## config.mk

```make
export PLATFORM = ihp-sg13g2
export DESIGN_NAME = ui_screen_mux
export DESIGN_NICKNAME = d
export VERILOG_FILES = /design/src/rtl/ui_pkg.sv /design/src/rtl/ui_palette_ram.sv /design/src/rtl/ui_screen_mux.sv
export SDC_FILE = /design/constraint.sdc
export NUM_CORES = 1
export LEC_CHECK = 0
export BUFFER_PORTS_ARGS = -buffer_cell sg13g2_buf_1
export CAP_MARGIN = 20
export CORE_MARGIN = 24
export CORE_UTILIZATION = 45
export DETAILED_ROUTE_END_ITERATION = 10
export GPL_TIMING_DRIVEN = 0
export PLACE_DENSITY = 0.62
export SLEW_MARGIN = 20
export SYNTH_ARGS = -nofsm -noshare
export SYNTH_HDL_FRONTEND = slang
export SYNTH_SLANG_ARGS = --single-unit
export TNS_END_PERCENT = 10
```

## constraint.sdc

```tcl
create_clock -name clk_in -period 6.05 [get_ports clk_in]
set_input_delay 0.9075 -clock clk_in [delete_from_list [all_inputs] [get_ports clk_in]]
set_output_delay 0.9075 -clock clk_in [all_outputs]
set_load 0.02 [all_outputs]
```

## src/rtl/ui_pkg.sv

```systemverilog
// Shared types and constants for the UI screen renderer.
package ui_pkg;

  typedef logic [11:0] rgb12_t;

  // Power-on palette, identical for every screen.
  localparam rgb12_t PAL_DEF0 = 12'h000;
  localparam rgb12_t PAL_DEF1 = 12'hF00;
  localparam rgb12_t PAL_DEF2 = 12'h00F;
  localparam rgb12_t PAL_DEF3 = 12'h0F0;

  // Screen indices as driven by the top-level UI state machine.
  localparam logic [2:0] SCR_IDLE   = 3'd0;
  localparam logic [2:0] SCR_MANUAL = 3'd1;
  localparam logic [2:0] SCR_SOLVE  = 3'd2;
  localparam logic [2:0] SCR_GEN    = 3'd3;

  // Default palette entry for a colour index.
  function automatic rgb12_t pal_default(input logic [1:0] idx);
    case (idx)
      2'd0:    return PAL_DEF0;
      2'd1:    return PAL_DEF1;
      2'd2:    return PAL_DEF2;
      default: return PAL_DEF3;
    endcase
  endfunction

endpackage

```

## src/rtl/ui_palette_ram.sv

```systemverilog
// Per-screen 4-entry palette: one write port, one registered read port.
module ui_palette_ram
  import ui_pkg::*;
#(
  parameter int NUM_SCREENS = 4
) (
  input  logic       clk_in,
  input  logic       reset_in,
  input  logic       wr_en,
  input  logic [2:0] wr_scr,
  input  logic [1:0] wr_idx,
  input  rgb12_t     wr_data,
  input  logic [2:0] rd_scr,
  input  logic [1:0] rd_idx,
  input  logic       rd_clear,
  output rgb12_t     rd_data
);

  rgb12_t mem [NUM_SCREENS][4];
  rgb12_t rd_word;

  // Write port; a screen index outside the array never matches and is dropped.
  always_ff @(posedge clk_in or posedge reset_in) begin
    if (reset_in) begin
      // NOTE: the palette must come up with defaults, so it is built from resettable flops rather than a RAM macro.
      for (int s = 0; s < NUM_SCREENS; s++) begin
        for (int i = 0; i < 4; i++) begin
          mem[s][i] <= pal_default(2'(i));
        end
      end
    end else if (wr_en) begin
      for (int s = 0; s < NUM_SCREENS; s++) begin
        for (int i = 0; i < 4; i++) begin
          // NOTE: non-blocking here so the read port in the same edge still sees the old entry.
          if (wr_scr == 3'(s) && wr_idx == 2'(i)) mem[s][i] <= wr_data;
        end
      end
    end
  end

  // Read multiplexer over the current array contents.
  always_comb begin
    // NOTE: default first so no path leaves rd_word unassigned (no latch).
    rd_word = '0;
    for (int s = 0; s < NUM_SCREENS; s++) begin
      for (int i = 0; i < 4; i++) begin
        if (rd_scr == 3'(s) && rd_idx == 2'(i)) rd_word = mem[s][i];
      end
    end
  end

  // Registered read; rd_clear blanks pixels outside the image window.
  always_ff @(posedge clk_in or posedge reset_in) begin
    if (reset_in) rd_data <= '0;
    else          rd_data <= rd_clear ? '0 : rd_word;
  end

endmodule

```

## src/rtl/ui_screen_mux.sv

```systemverilog
// Full-screen UI renderer: ROM addressing, frame-latched screen switching
// with a left-to-right wipe, and per-screen palette lookup.
module ui_screen_mux
  import ui_pkg::*;
#(
  parameter int WIDTH       = 512,
  parameter int HEIGHT      = 384,
  parameter int NUM_SCREENS = 4,
  parameter int ADDR_W      = 18,
  parameter int ROM_LATENCY = 2,
  parameter int WIPE_STEP   = 16
) (
  input  logic                     clk_in,
  input  logic                     reset_in,
  input  logic [3:0]               state,
  input  logic [12:0]              hcount,
  input  logic [12:0]              vcount,
  input  logic                     frame_start,
  input  logic                     pal_we,
  input  logic [2:0]               pal_screen,
  input  logic [1:0]               pal_index,
  input  logic [11:0]              pal_data,
  output logic [ADDR_W-1:0]        rom_addr,
  input  logic [2*NUM_SCREENS-1:0] rom_data,
  output logic [11:0]              pixel_out,
  output logic                     busy
);

  localparam logic [12:0] WIDTH_C   = 13'(WIDTH);
  localparam logic [12:0] HEIGHT_C  = 13'(HEIGHT);
  localparam logic [10:0] WIPE_END  = 11'(WIDTH);
  localparam logic [11:0] WIPE_LIM  = 12'(WIDTH);
  localparam logic [11:0] WIPE_INC  = 12'(WIPE_STEP);
  localparam logic [3:0]  NUM_SCR_C = 4'(NUM_SCREENS);

  logic [2:0]  req_scr;
  logic [2:0]  cur_scr;
  logic [2:0]  old_scr;
  logic [2:0]  sel_scr;
  logic [10:0] wipe_col;
  logic [11:0] wipe_sum;
  logic [31:0] addr_full;
  logic [1:0]  pix_idx;

  // Column and in-window flag travel alongside the ROM access; stage
  // ROM_LATENCY lines up with rom_data.
  logic [12:0]          col_pipe [ROM_LATENCY+1];
  logic [ROM_LATENCY:0] win_pipe;

  // Out-of-range UI states fall back to the idle screen.
  always_comb begin
    req_scr = SCR_IDLE;
    if (state < NUM_SCR_C) req_scr = state[2:0];
  end

  assign wipe_sum  = {1'b0, wipe_col} + WIPE_INC;
  assign addr_full = 32'(hcount) + 32'(vcount) * 32'(WIDTH);

  // Screen switch and wipe progress, updated only at frame boundaries.
  always_ff @(posedge clk_in or posedge reset_in) begin
    if (reset_in) begin
      cur_scr  <= SCR_IDLE;
      old_scr  <= SCR_IDLE;
      wipe_col <= WIPE_END;
      busy     <= 1'b0;
    end else if (frame_start) begin
      if (req_scr != cur_scr) begin
        old_scr  <= cur_scr;
        cur_scr  <= req_scr;
        wipe_col <= '0;
        busy     <= 1'b1;
      end else if (busy) begin
        if (wipe_sum >= WIPE_LIM) begin
          wipe_col <= WIPE_END;
          busy     <= 1'b0;
        end else begin
          wipe_col <= wipe_sum[10:0];
        end
      end
    end
  end

  // ROM address register and column/window delay line.
  always_ff @(posedge clk_in or posedge reset_in) begin
    if (reset_in) begin
      rom_addr <= '0;
      win_pipe <= '0;
      for (int k = 0; k <= ROM_LATENCY; k++) col_pipe[k] <= '0;
    end else begin
      rom_addr    <= addr_full[ADDR_W-1:0];
      col_pipe[0] <= hcount;
      win_pipe[0] <= (hcount < WIDTH_C) && (vcount < HEIGHT_C);
      for (int k = 1; k <= ROM_LATENCY; k++) begin
        col_pipe[k] <= col_pipe[k-1];
        win_pipe[k] <= win_pipe[k-1];
      end
    end
  end

  // Pick the screen for this pixel (wipe boundary) and extract its 2-bit index.
  always_comb begin
    sel_scr = cur_scr;
    if (busy && ({2'b00, wipe_col} <= col_pipe[ROM_LATENCY])) sel_scr = old_scr;
    pix_idx = '0;
    for (int s = 0; s < NUM_SCREENS; s++) begin
      if (sel_scr == 3'(s)) pix_idx = rom_data[2*s +: 2];
    end
  end

  ui_palette_ram #(
    .NUM_SCREENS (NUM_SCREENS)
  ) u_palette (
    .clk_in   (clk_in),
    .reset_in (reset_in),
    .wr_en    (pal_we),
    .wr_scr   (pal_screen),
    .wr_idx   (pal_index),
    .wr_data  (pal_data),
    .rd_scr   (sel_scr),
    .rd_idx   (pix_idx),
    .rd_clear (!win_pipe[ROM_LATENCY]),
    .rd_data  (pixel_out)
  );

endmodule
```

==> results.sh, run 1 <==
export IMPL_status="completed"
export IMPL_grt_antenna_before_repair=0
export IMPL_syn_area_um2=23100
export IMPL_cts_path_max_buffers=3
export IMPL_post_route_period_util_pct=46.1
export IMPL_holdBufCountCts=0
export IMPL_p_seq_share_pct=56.6
export IMPL_cp_slowest_cell="buf_1"
export IMPL_dr_pass1_iters=5
export IMPL_holdCritPathClass="reg2reg"
export IMPL_postCtsSetupBuffers=0
export IMPL_wl_um=56400
export IMPL_die_h_um=275
export IMPL_clk_latency_ps=310
export IMPL_path_max_fanout=8
export IMPL_finalNetCount=1457
export IMPL_p_int_w=0.00406
export IMPL_final_hold_violation_count=0
export IMPL_cts_resized_gates=0
export IMPL_p_per_area_nw_per_um2=188
export IMPL_syn_num_nets=1238
export IMPL_fp_dieW_um=275
export IMPL_relSlewSlack_pct=79.7
export IMPL_grt_max_degree=9
export IMPL_cp_num_buf_inv=5
export IMPL_crit_required_ps=6210
export IMPL_drt_iter0_markers=728
export IMPL_clock_skew_ps=8.89
export IMPL_worst_r2r_path_depth=16
export IMPL_yosysTopAreaCellShare_pct=56.4
export IMPL_worstMarginPinSlew_ps=509
export IMPL_max_freq_mhz=359
export IMPL_diodes=0
export IMPL_area_growth_pct=14.4
export IMPL_avgRoutedWirePerCell_um=40.2
export IMPL_setup_worst_path_start="rom_data[4]"
export IMPL_synth_mux_area_share_pct=15.1
export IMPL_endpoint="u_palette.rd_data[9]"
export IMPL_yosys_area_share_simple_pct=12.7
export IMPL_initial_core_util_pct=45.7
export IMPL_reg2reg_slack_ps=3330
export IMPL_dieArea_um2=75400
export IMPL_cts_tree="built"
export IMPL_p_sw_share_pct=18.3
export IMPL_leakage_nw=1690
export IMPL_clock_sinks=266
export IMPL_core_um2=50500
export IMPL_clk_pin_slew_worst_paths_ps=20
export IMPL_synth_compound_area_share_pct=9.37
export IMPL_synth_top_area_cell="dfrbpq_1"
export IMPL_nWellTaps=0
export IMPL_rows=59
export IMPL_peakVddDrop_v=0.00267
export IMPL_vias_per_cell=6.98
export IMPL_io_buffers=67
export IMPL_critPathArrivalTime_ps=2950
export IMPL_htreeDepth=3
export IMPL_grt_pass1_vias=9969
export IMPL_rsz0062_at_grt="no"
export IMPL_vias=9789
export IMPL_grt_first_pass_wirelength_um=81900
export IMPL_ys_warnings_count=1
export IMPL_syn_inst=1179
export IMPL_slew_viol_final=0
export IMPL_ys_seq_area_share_pct=56.4
export IMPL_grt_remaining_overflow=0
export IMPL_cts_root_buf="buf_8"
export IMPL_cp_cell_sequence="buf_1, buf_1, buf_1, buf_1, buf_1, nor2b_1, o21ai_1, nand4_1, nor4_2, nor2_1"
export IMPL_synth_avg_cell_area_um2=19.6
export IMPL_crit_top_cell="buf_1"
export IMPL_path_class="in2reg"
export IMPL_synth_ff_type="dfrbpq_1"
export IMPL_max_stage_delay_ps=360
export IMPL_startpoint_type="primary input"
export IMPL_dpl_hpwl_um=43200
export IMPL_synth_comb_area_leader="multiplexers"
export IMPL_setup_viol=0
export IMPL_cp_num_cells=10
export IMPL_synth_area_leaders="dfrbpq_1 (56%), mux2_1 (14%), o21ai_1 (4.0%)"
export IMPL_yosys_area_share_xor_xnor_pct=1.07
export IMPL_io_pins=90
export IMPL_ys_top_cells_by_count="dfrbpq_1 (266), mux2_1 (174), nand2_1 (117)"
export IMPL_crit_family="buffers and inverters"
export IMPL_fin_hold_ws_ps=184
export IMPL_cap_violations=0
export IMPL_synth_most_common_cell="dfrbpq_1"
export IMPL_synth_cell_type_count=36
export IMPL_min_period_ps=2790
export IMPL_ant_nets=0
export IMPL_regToRegEndpoint="u_palette.rd_data[9]"
export IMPL_track_usage_pct=9.74
export IMPL_clkPwrFrac_pct=32.7
export IMPL_r2r_start="wipe_col[9]"
export IMPL_drv_fanout=0
export IMPL_cts_buffers=43
export IMPL_setup_tns_final_ps=0
export IMPL_combPwrFrac_pct=10.6
export IMPL_cp_end_kind="flip-flop"
export IMPL_yosys_register_bits=266
export IMPL_drive_gt1_share_pct=6.20
export IMPL_route_detailed_drc=0
export IMPL_place_congestion=0.486
export IMPL_switching_power_w=0.000907
==> cell usage in the layout, fill, tap and decap left out, drive strengths merged <==
| cell | n |
|---|---|
| a21o | 7 |
| a21oi | 48 |
| a221oi | 18 |
| a22oi | 38 |
| and2 | 30 |
| and3 | 8 |
| and4 | 3 |
| buf | 342 |
| dfrbpq | 266 |
| inv | 43 |
| mux2 | 175 |
| mux4 | 8 |
| nand2 | 120 |
| nand2b | 19 |
| nand3 | 33 |
| nand3b | 9 |
| nand4 | 6 |
| nor2 | 58 |
| nor2b | 20 |
| nor3 | 16 |
| nor4 | 11 |
| o21ai | 103 |
| or2 | 4 |
| or3 | 1 |
| xnor2 | 10 |
| xor2 | 7 |
==> through the flow <==
stage,setup WS [ps],power (W),utilization (%),instance area [µm²],instances
after global placement,-1410,0.00336,46.7,23600,1246
after global routing,3220,0.00509,52.3,26400,1403
after detailed placement,3050,0.00334,48.2,24400,1353
after floorplan,443,0.00321,-,23100,1179
final,3260,0.00496,52.3,26400,1403
after CTS,3370,0.00496,52.3,26400,1403
==> flip-flops by register name, indices dropped and copies added (netlist names) <==
signal	flops
win_pipe	3
busy	1
u_palette.rd_data	12
old_scr	2
cur_scr	2
u_palette.mem	192
rom_addr	9
wipe_col	6
col_pipe	39
==> area by class of cell <==
type                       instances  area [µm²]
multi-input combinational        752        8820
inverter                          43         234
clock buffer                      50        2070
sequential                       266       13000
buffer                           118        1010
timing repair buffer             174        1260
fill                            2710       24100
==> cells by family after synthesis <==
family | after synthesis
xor gates and xnor gates | 17
DFF | 266
buffers and inverters | 161
muxes | 183
and+or+nand+nor | 338
AOI/OAI and AO/OA | 214
==> power by group through the flow <==
stage	Combinational, W	Clock, W	Sequential, W
final	0.000527	0.00163	0.00281
after global routing	0.000577	0.00169	0.00283
after CTS	0.000520	0.00163	0.00281
after detailed placement	0.000518	0	0.00283
after global placement	0.000485	0	0.00288
after floorplan	0.000365	0	0.00284
==> worst reg2reg max path: stages, from the launching register on <==
cell and delay (ps):
dfrbpq_1 180, buf_8 80, xnor2_1 130, or3_1 170
nor4_2 290, buf_8 160, buf_1 190, nor2b_1 70
a22oi_1 70, buf_2 210, a21oi_1 110, buf_4 100
buf_1 250, o21ai_1 110, nand4_1 180, nor4_2 170
nor2_1 90
==> per-layer routing <==
metal	up-vias	wire [µm]	track usage, %
Metal1	4751	-	-
Metal2	4698	27200	22.8
Metal3	329	26300	16.4
Metal4	11	2840	0.294
Metal5	-	124	0.0452
==> how the worst min path moves through the flow <==
stage	startpoint	endpoint	slack (ps)	cells after the start
after floorplan	col_pipe[13]	col_pipe[0]	180	0
after global placement	col_pipe[36]	col_pipe[23]	180	0
after detailed placement	win_pipe[1]	win_pipe[2]	180	0
after CTS	col_pipe[20]	col_pipe[7]	180	0
after global routing	win_pipe[1]	win_pipe[2]	190	0
final	col_pipe[20]	col_pipe[7]	180	0
(Power assumes the default switching activity.)
==> run 2, diff against run 1 <==
PLACE_DENSITY = 0.65   (was 0.62)
clock period = 2.3 ns   (was 6.05 ns; I/O delays follow)
==> run 2 against run 1 <==
Compared with the run above:
- power increased to 2.7 times the previous value
- clock skew barely moved
- cell area grew 2.0%
- combinational power increased to 2.8 times the previous value
- global-route usage down 0.18 points
- critical path depth is 3 higher
- via count is 2.0% higher
==> results.sh, run 2 (synthesized netlist as in run 1, its figures left out) <==
export IMPL_status="completed"
export IMPL_holdCritPathClass="in2reg"
export IMPL_top_register="u_palette.mem"
export IMPL_finalNetCount=1490
export IMPL_max_stage_delay_ps=220
export IMPL_finalPower_w=0.0132
export IMPL_max_freq_mhz=452
export IMPL_ant_nets=0
export IMPL_cts_buffers=43
export IMPL_clk_latency_ps=310
export IMPL_diodes=0
export IMPL_clock_skew_ps=8.79
export IMPL_wl_um=56000
export IMPL_relSlewSlack_pct=77.8
export IMPL_cts_tree="built"
export IMPL_layout_cells_most_common="buf_1"
export IMPL_slew_viol_final=0
export IMPL_drive_gt1_share_pct=7.87
export IMPL_avgRoutedWirePerCell_um=39.0
export IMPL_drt_iter0_markers=898
export IMPL_final_cell_mix="buf_1 (291), dfrbpq_1 (265), mux2_1 (173)"
export IMPL_die_h_um=275
export IMPL_initial_core_util_pct=45.7
export IMPL_p_per_area_nw_per_um2=488
export IMPL_track_usage_pct=9.56
export IMPL_nFillCells=2703
export IMPL_clk_pin_slew_worst_paths_ps=30
export IMPL_path_class="reg2reg"
export IMPL_grt_remaining_overflow=0
export IMPL_grt_pass1_vias=10000
export IMPL_crit_required_ps=2470
export IMPL_dpl_hpwl_um=42200
export IMPL_peakVddDrop_v=0.00551
export IMPL_path_max_fanout=6
export IMPL_post_place_ws_ps=-533
export IMPL_route_detailed_drc=0
export IMPL_cts_root_buf="buf_8"
export IMPL_final_hold_violation_count=0
export IMPL_io_buffers=67
export IMPL_setup_ws_ps=85.5
export IMPL_fin_hold_ws_ps=119
export IMPL_place_congestion=0.481
export IMPL_htreeDepth=3
export IMPL_io_pins=90
export IMPL_dieArea_um2=75400
export IMPL_largest_reg_flops=192
export IMPL_cp_end_kind="flip-flop"
export IMPL_rows=59
export IMPL_leakage_nw=1660
export IMPL_core_um2=50500
export IMPL_startpoint_type="flip-flop"
export IMPL_worstMarginPinSlew_ps=556
export IMPL_dr_pass1_iters=4
export IMPL_setup_viol=0
export IMPL_layout_cells_non_filler=1436
export IMPL_cp_num_buf_inv=3
export IMPL_area_growth_pct=16.8
export IMPL_grt_max_degree=9
export IMPL_cp_slowest_cell="nor4_2"
export IMPL_cap_violations=0
export IMPL_clock_sinks=266
export IMPL_cp_cell_sequence="xnor2_1, or3_1, nor4_2, buf_1, nor2b_1, a22oi_1, buf_2, a21oi_2, and2_1, buf_2, a221oi_1, nor2b_1, a21oi_1"
export IMPL_vias_per_cell=6.95
export IMPL_drv_fanout=0
export IMPL_dp_cells=1356
export IMPL_setup_tns_final_ps=0
export IMPL_post_route_period_util_pct=96.3
export IMPL_grt_first_pass_wirelength_um=80800
export IMPL_nWellTaps=0
export IMPL_crit_family="simple AND/OR/NAND/NOR gates"
export IMPL_min_period_ps=2210
export IMPL_grt_antenna_before_repair=0
export IMPL_reg_largest_list="u_palette.mem: 192 flops, col_pipe: 39 flops, u_palette.rd_data: 12 flops"
export IMPL_cts_path_max_buffers=3
export IMPL_fp_dieW_um=275
export IMPL_critPathArrivalTime_ps=2380
export IMPL_vias=9985
## run 2: final cells by class
| class | instances | area, µm² | area share, % |
|---|---|---|---|
| repair buffers | 208 | 1720 | 6.38 |
| inverters | 43 | 240 | 0.888 |
| plain buffers | 117 | 1040 | 3.84 |
| multi-input cells | 752 | 8870 | 32.9 |
| flip-flops and latches | 266 | 13000 | 48.3 |
| clock buffers | 50 | 2070 | 7.68 |
## run 2: layer usage
| metal | global-route usage, % | up-vias | routed length (µm) |
|---|---|---|---|
| Metal5 | 0 | - | 39 |
| Metal4 | 0.423 | 8 | 2710 |
| Metal3 | 15.7 | 336 | 25600 |
| Metal2 | 22.9 | 4834 | 27700 |
| Metal1 | - | 4807 | - |
## run 2: worst reg2reg max path, stage delays in order (launching register included)
cell      delay [ps]
dfrbpq_2         210
xnor2_1          150
or3_1            180
nor4_2           220
buf_1            150
nor2b_1           60
a22oi_1          200
buf_2            170
a21oi_2          100
and2_1           110
buf_2            130
a221oi_1         160
nor2b_1          140
a21oi_1           90
## run 2: path summary, 6_finish.rpt
check	depth (start not counted)	startpoint	endpoint	slack, ps
max	13	wipe_col[9]	u_palette.rd_data[10]	90
min	1	hcount[5]	col_pipe[31]	120
max reg2reg	13	wipe_col[9]	u_palette.rd_data[10]	90
min reg2reg	0	col_pipe[23]	col_pipe[10]	190
max in group asynchronous	7	reset_in	u_palette.mem[80]	860
min in group asynchronous	4	reset_in	u_palette.mem[38]	640
## run 2: through the flow
stage	util [%]	cell area, µm²
3_5_place_dp	48.3	24400
6_report	53.4	27000
4_1_cts	52.6	26600
5_1_grt	53.4	27000
3_3_place_gp	46.7	23600
2_1_floorplan	-	23100
## run 2: power breakdown
group	switching [W]	internal [W]
combinational	0.000779	0.000686
clock	0.00143	0.00286
sequential	0.000234	0.00717
## run 2: repair_timing
item                                    CTS  global route
setup buffers                             8            24
pin swaps                                 7            21
gates resized for setup                  16            30
hold buffers                              0             0
endpoints found under the setup margin   12            12
==> run 3, diff against run 2 <==
--- a/config.mk
+++ b/config.mk
@@ -9,8 +9,8 @@
 export CAP_MARGIN = 20
 export CORE_MARGIN = 24
-export CORE_UTILIZATION = 45
+export CORE_UTILIZATION = 54
 export DETAILED_ROUTE_END_ITERATION = 10
 export GPL_TIMING_DRIVEN = 0
-export PLACE_DENSITY = 0.65
+export PLACE_DENSITY = 0.76
 export SLEW_MARGIN = 20
 export SYNTH_ARGS = -nofsm -noshare
==> constraint.sdc (replaced) <==
create_clock -name clk_in -period 2.3 [get_ports clk_in]
set_input_delay 0.345 -clock clk_in [delete_from_list [all_inputs] [get_ports clk_in]]
set_output_delay 0.345 -clock clk_in [all_outputs]
set_load 0.01 [all_outputs]
==> run 3 against run 2 <==
Compared with the run above:
- global-route usage increased by 1.3 points
- maximum frequency is 0.66% lower
- clock power is essentially flat
- via count increased by 1.7%
- final cell count rose by 0.28%
- non-clock buffer count up 4
- first-iteration DRC count down 5.2%
- highest routed layer unchanged
==> results.sh, run 3 (synthesized netlist as in run 1, its figures left out) <==
export IMPL_ant_nets=0
export IMPL_peakVddDrop_v=0.0187
export IMPL_io_buffers=67
export IMPL_htreeDepth=3
export IMPL_grt_pass1_vias=9842
export IMPL_cts_root_buf="buf_8"
export IMPL_clk_latency_ps=310
export IMPL_path_max_fanout=8
export IMPL_leakage_nw=1150
export IMPL_cp_end_kind="flip-flop"
export IMPL_setup_viol=0
export IMPL_reg_largest_list="u_palette.mem: 192 flops, col_pipe: 39 flops, u_palette.rd_data: 12 flops"
export IMPL_dr_wl_metal3_um=24000
export IMPL_nWellTaps=0
export IMPL_fin_hold_ws_ps=127
export IMPL_nFillCells=1976
export IMPL_largest_reg_flops=192
export IMPL_dr_pass1_iters=5
export IMPL_design_area_um2=26900
export IMPL_cp_num_buf_inv=7
export IMPL_setup_ws_ps=70.7
export IMPL_grt_first_pass_wirelength_um=78500
export IMPL_drive_gt1_share_pct=7.92
export IMPL_avgRoutedWirePerCell_um=37.9
export IMPL_vias=10200
export IMPL_area_growth_pct=16.6
export IMPL_rows=54
export IMPL_crit_family="buffers and inverters"
export IMPL_wl_metal4_um=4180
export IMPL_startpoint_type="flip-flop"
export IMPL_place_congestion=0.527
export IMPL_cap_violations=0
export IMPL_critPathArrivalTime_ps=2400
export IMPL_route_detailed_drc=0
export IMPL_cp_cell_sequence="buf_8, xnor2_1, buf_1, nor3_1, a22oi_1, a21o_1, buf_4, buf_2, o21ai_1, buf_4, buf_4, nand2_2, buf_4, a221oi_1, and4_1, a21oi_1"
export IMPL_slew_viol_final=0
export IMPL_drt_iter0_markers=851
export IMPL_fp_dieW_um=255
export IMPL_dp_cells=1354
export IMPL_cts_tree="built"
export IMPL_path_class="reg2reg"
export IMPL_final_hold_violation_count=0
export IMPL_setup_worst_path_start="wipe_col[9]"
export IMPL_p_per_area_nw_per_um2=488
export IMPL_max_stage_delay_ps=190
export IMPL_diodes=0
export IMPL_post_route_period_util_pct=96.9
export IMPL_initial_core_util_pct=54.8
export IMPL_r2r_start="wipe_col[9]"
export IMPL_die_h_um=255
export IMPL_grt_remaining_overflow=0
export IMPL_wl_um=54600
export IMPL_cts_buffers=43
export IMPL_dieArea_um2=64900
export IMPL_place_area_um2=24400
export IMPL_max_freq_mhz=449
export IMPL_clock_skew_ps=11.6
export IMPL_crit_required_ps=2470
export IMPL_io_pins=90
export IMPL_cts_path_max_buffers=3
export IMPL_crit_top_cell="buf_4"
export IMPL_cp_slowest_cell="and4_1"
export IMPL_finalNetCount=1494
export IMPL_status="completed"
export IMPL_grt_antenna_before_repair=0
export IMPL_worstHoldStart="hcount[6]"
export IMPL_post_place_ws_ps=-452
export IMPL_drv_fanout=0
export IMPL_layout_cells_most_common="buf_1"
export IMPL_relSlewSlack_pct=82.4
export IMPL_clock_sinks=266
export IMPL_clk_pin_slew_worst_paths_ps=30
export IMPL_worstMarginPinSlew_ps=441
export IMPL_min_period_ps=2230
export IMPL_drt_metal2_wl_um=26200
export IMPL_vias_per_cell=7.05
export IMPL_setup_tns_final_ps=0
export IMPL_track_usage_pct=10.8
export IMPL_holdCritPathClass="in2reg"
export IMPL_grt_max_degree=9
export IMPL_dpl_hpwl_um=40600
export IMPL_top_register="u_palette.mem"
export IMPL_holdBufCountCts=0
export IMPL_layout_cells_non_filler=1440
export IMPL_core_um2=42100
export IMPL_final_cell_mix="buf_1 (295), dfrbpq_1 (265), mux2_1 (173)"
-- run 3: final timing paths --
check | depth (start not counted) | endpoint | slack (ps)
setup / recovery | 16 | u_palette.rd_data[11] | 70
min in group asynchronous | 4 | u_palette.mem[138] | 740
max in group asynchronous | 6 | u_palette.mem[186] | 870
setup reg to reg | 16 | u_palette.rd_data[11] | 70
hold reg to reg | 0 | col_pipe[8] | 180
hold / removal | 1 | col_pipe[32] | 130
-- run 3: per-stage QoR --
step | power (W) | util, %
CTS | 0.0130 | 63.1
floorplan | 0.00833 | -
finish | 0.0131 | 63.9
global route | 0.0134 | 63.9
detailed placement | 0.00878 | 57.9
global placement | 0.00869 | 56.0
-- run 3: layer usage --
layer / track usage, % / part of all wire (%) / vias up
Metal3: 17.1 / 44 / 502
Metal5: 0 / 0.50 / -
Metal4: 1.05 / 7.7 / 33
Metal2: 26.1 / 48 / 4809
Metal1: - / - / 4811
-- run 3: area by class of cell --
class / count / area, µm² / area share [%]
Buffer: 118 / 1050 / 3.88
Clock buffer: 50 / 2070 / 7.70
Inverter: 43 / 240 / 0.889
Multi-Input combinational cell: 752 / 8870 / 32.9
Sequential cell: 266 / 13000 / 48.4
Timing Repair Buffer: 211 / 1670 / 6.20
-- run 3: power breakdown --
group	total, W	switching [W]	internal, W
clock	0.00428	0.00141	0.00287
combinational	0.00144	0.000759	0.000679
sequential	0.00741	0.000242	0.00717
total	0.0131	0.00241	0.0107
-- run 3: repair_timing --
item,CTS,global route
setup endpoints to repair,12,12
gates resized for setup,13,26
pin swaps,7,23
setup buffers,9,27
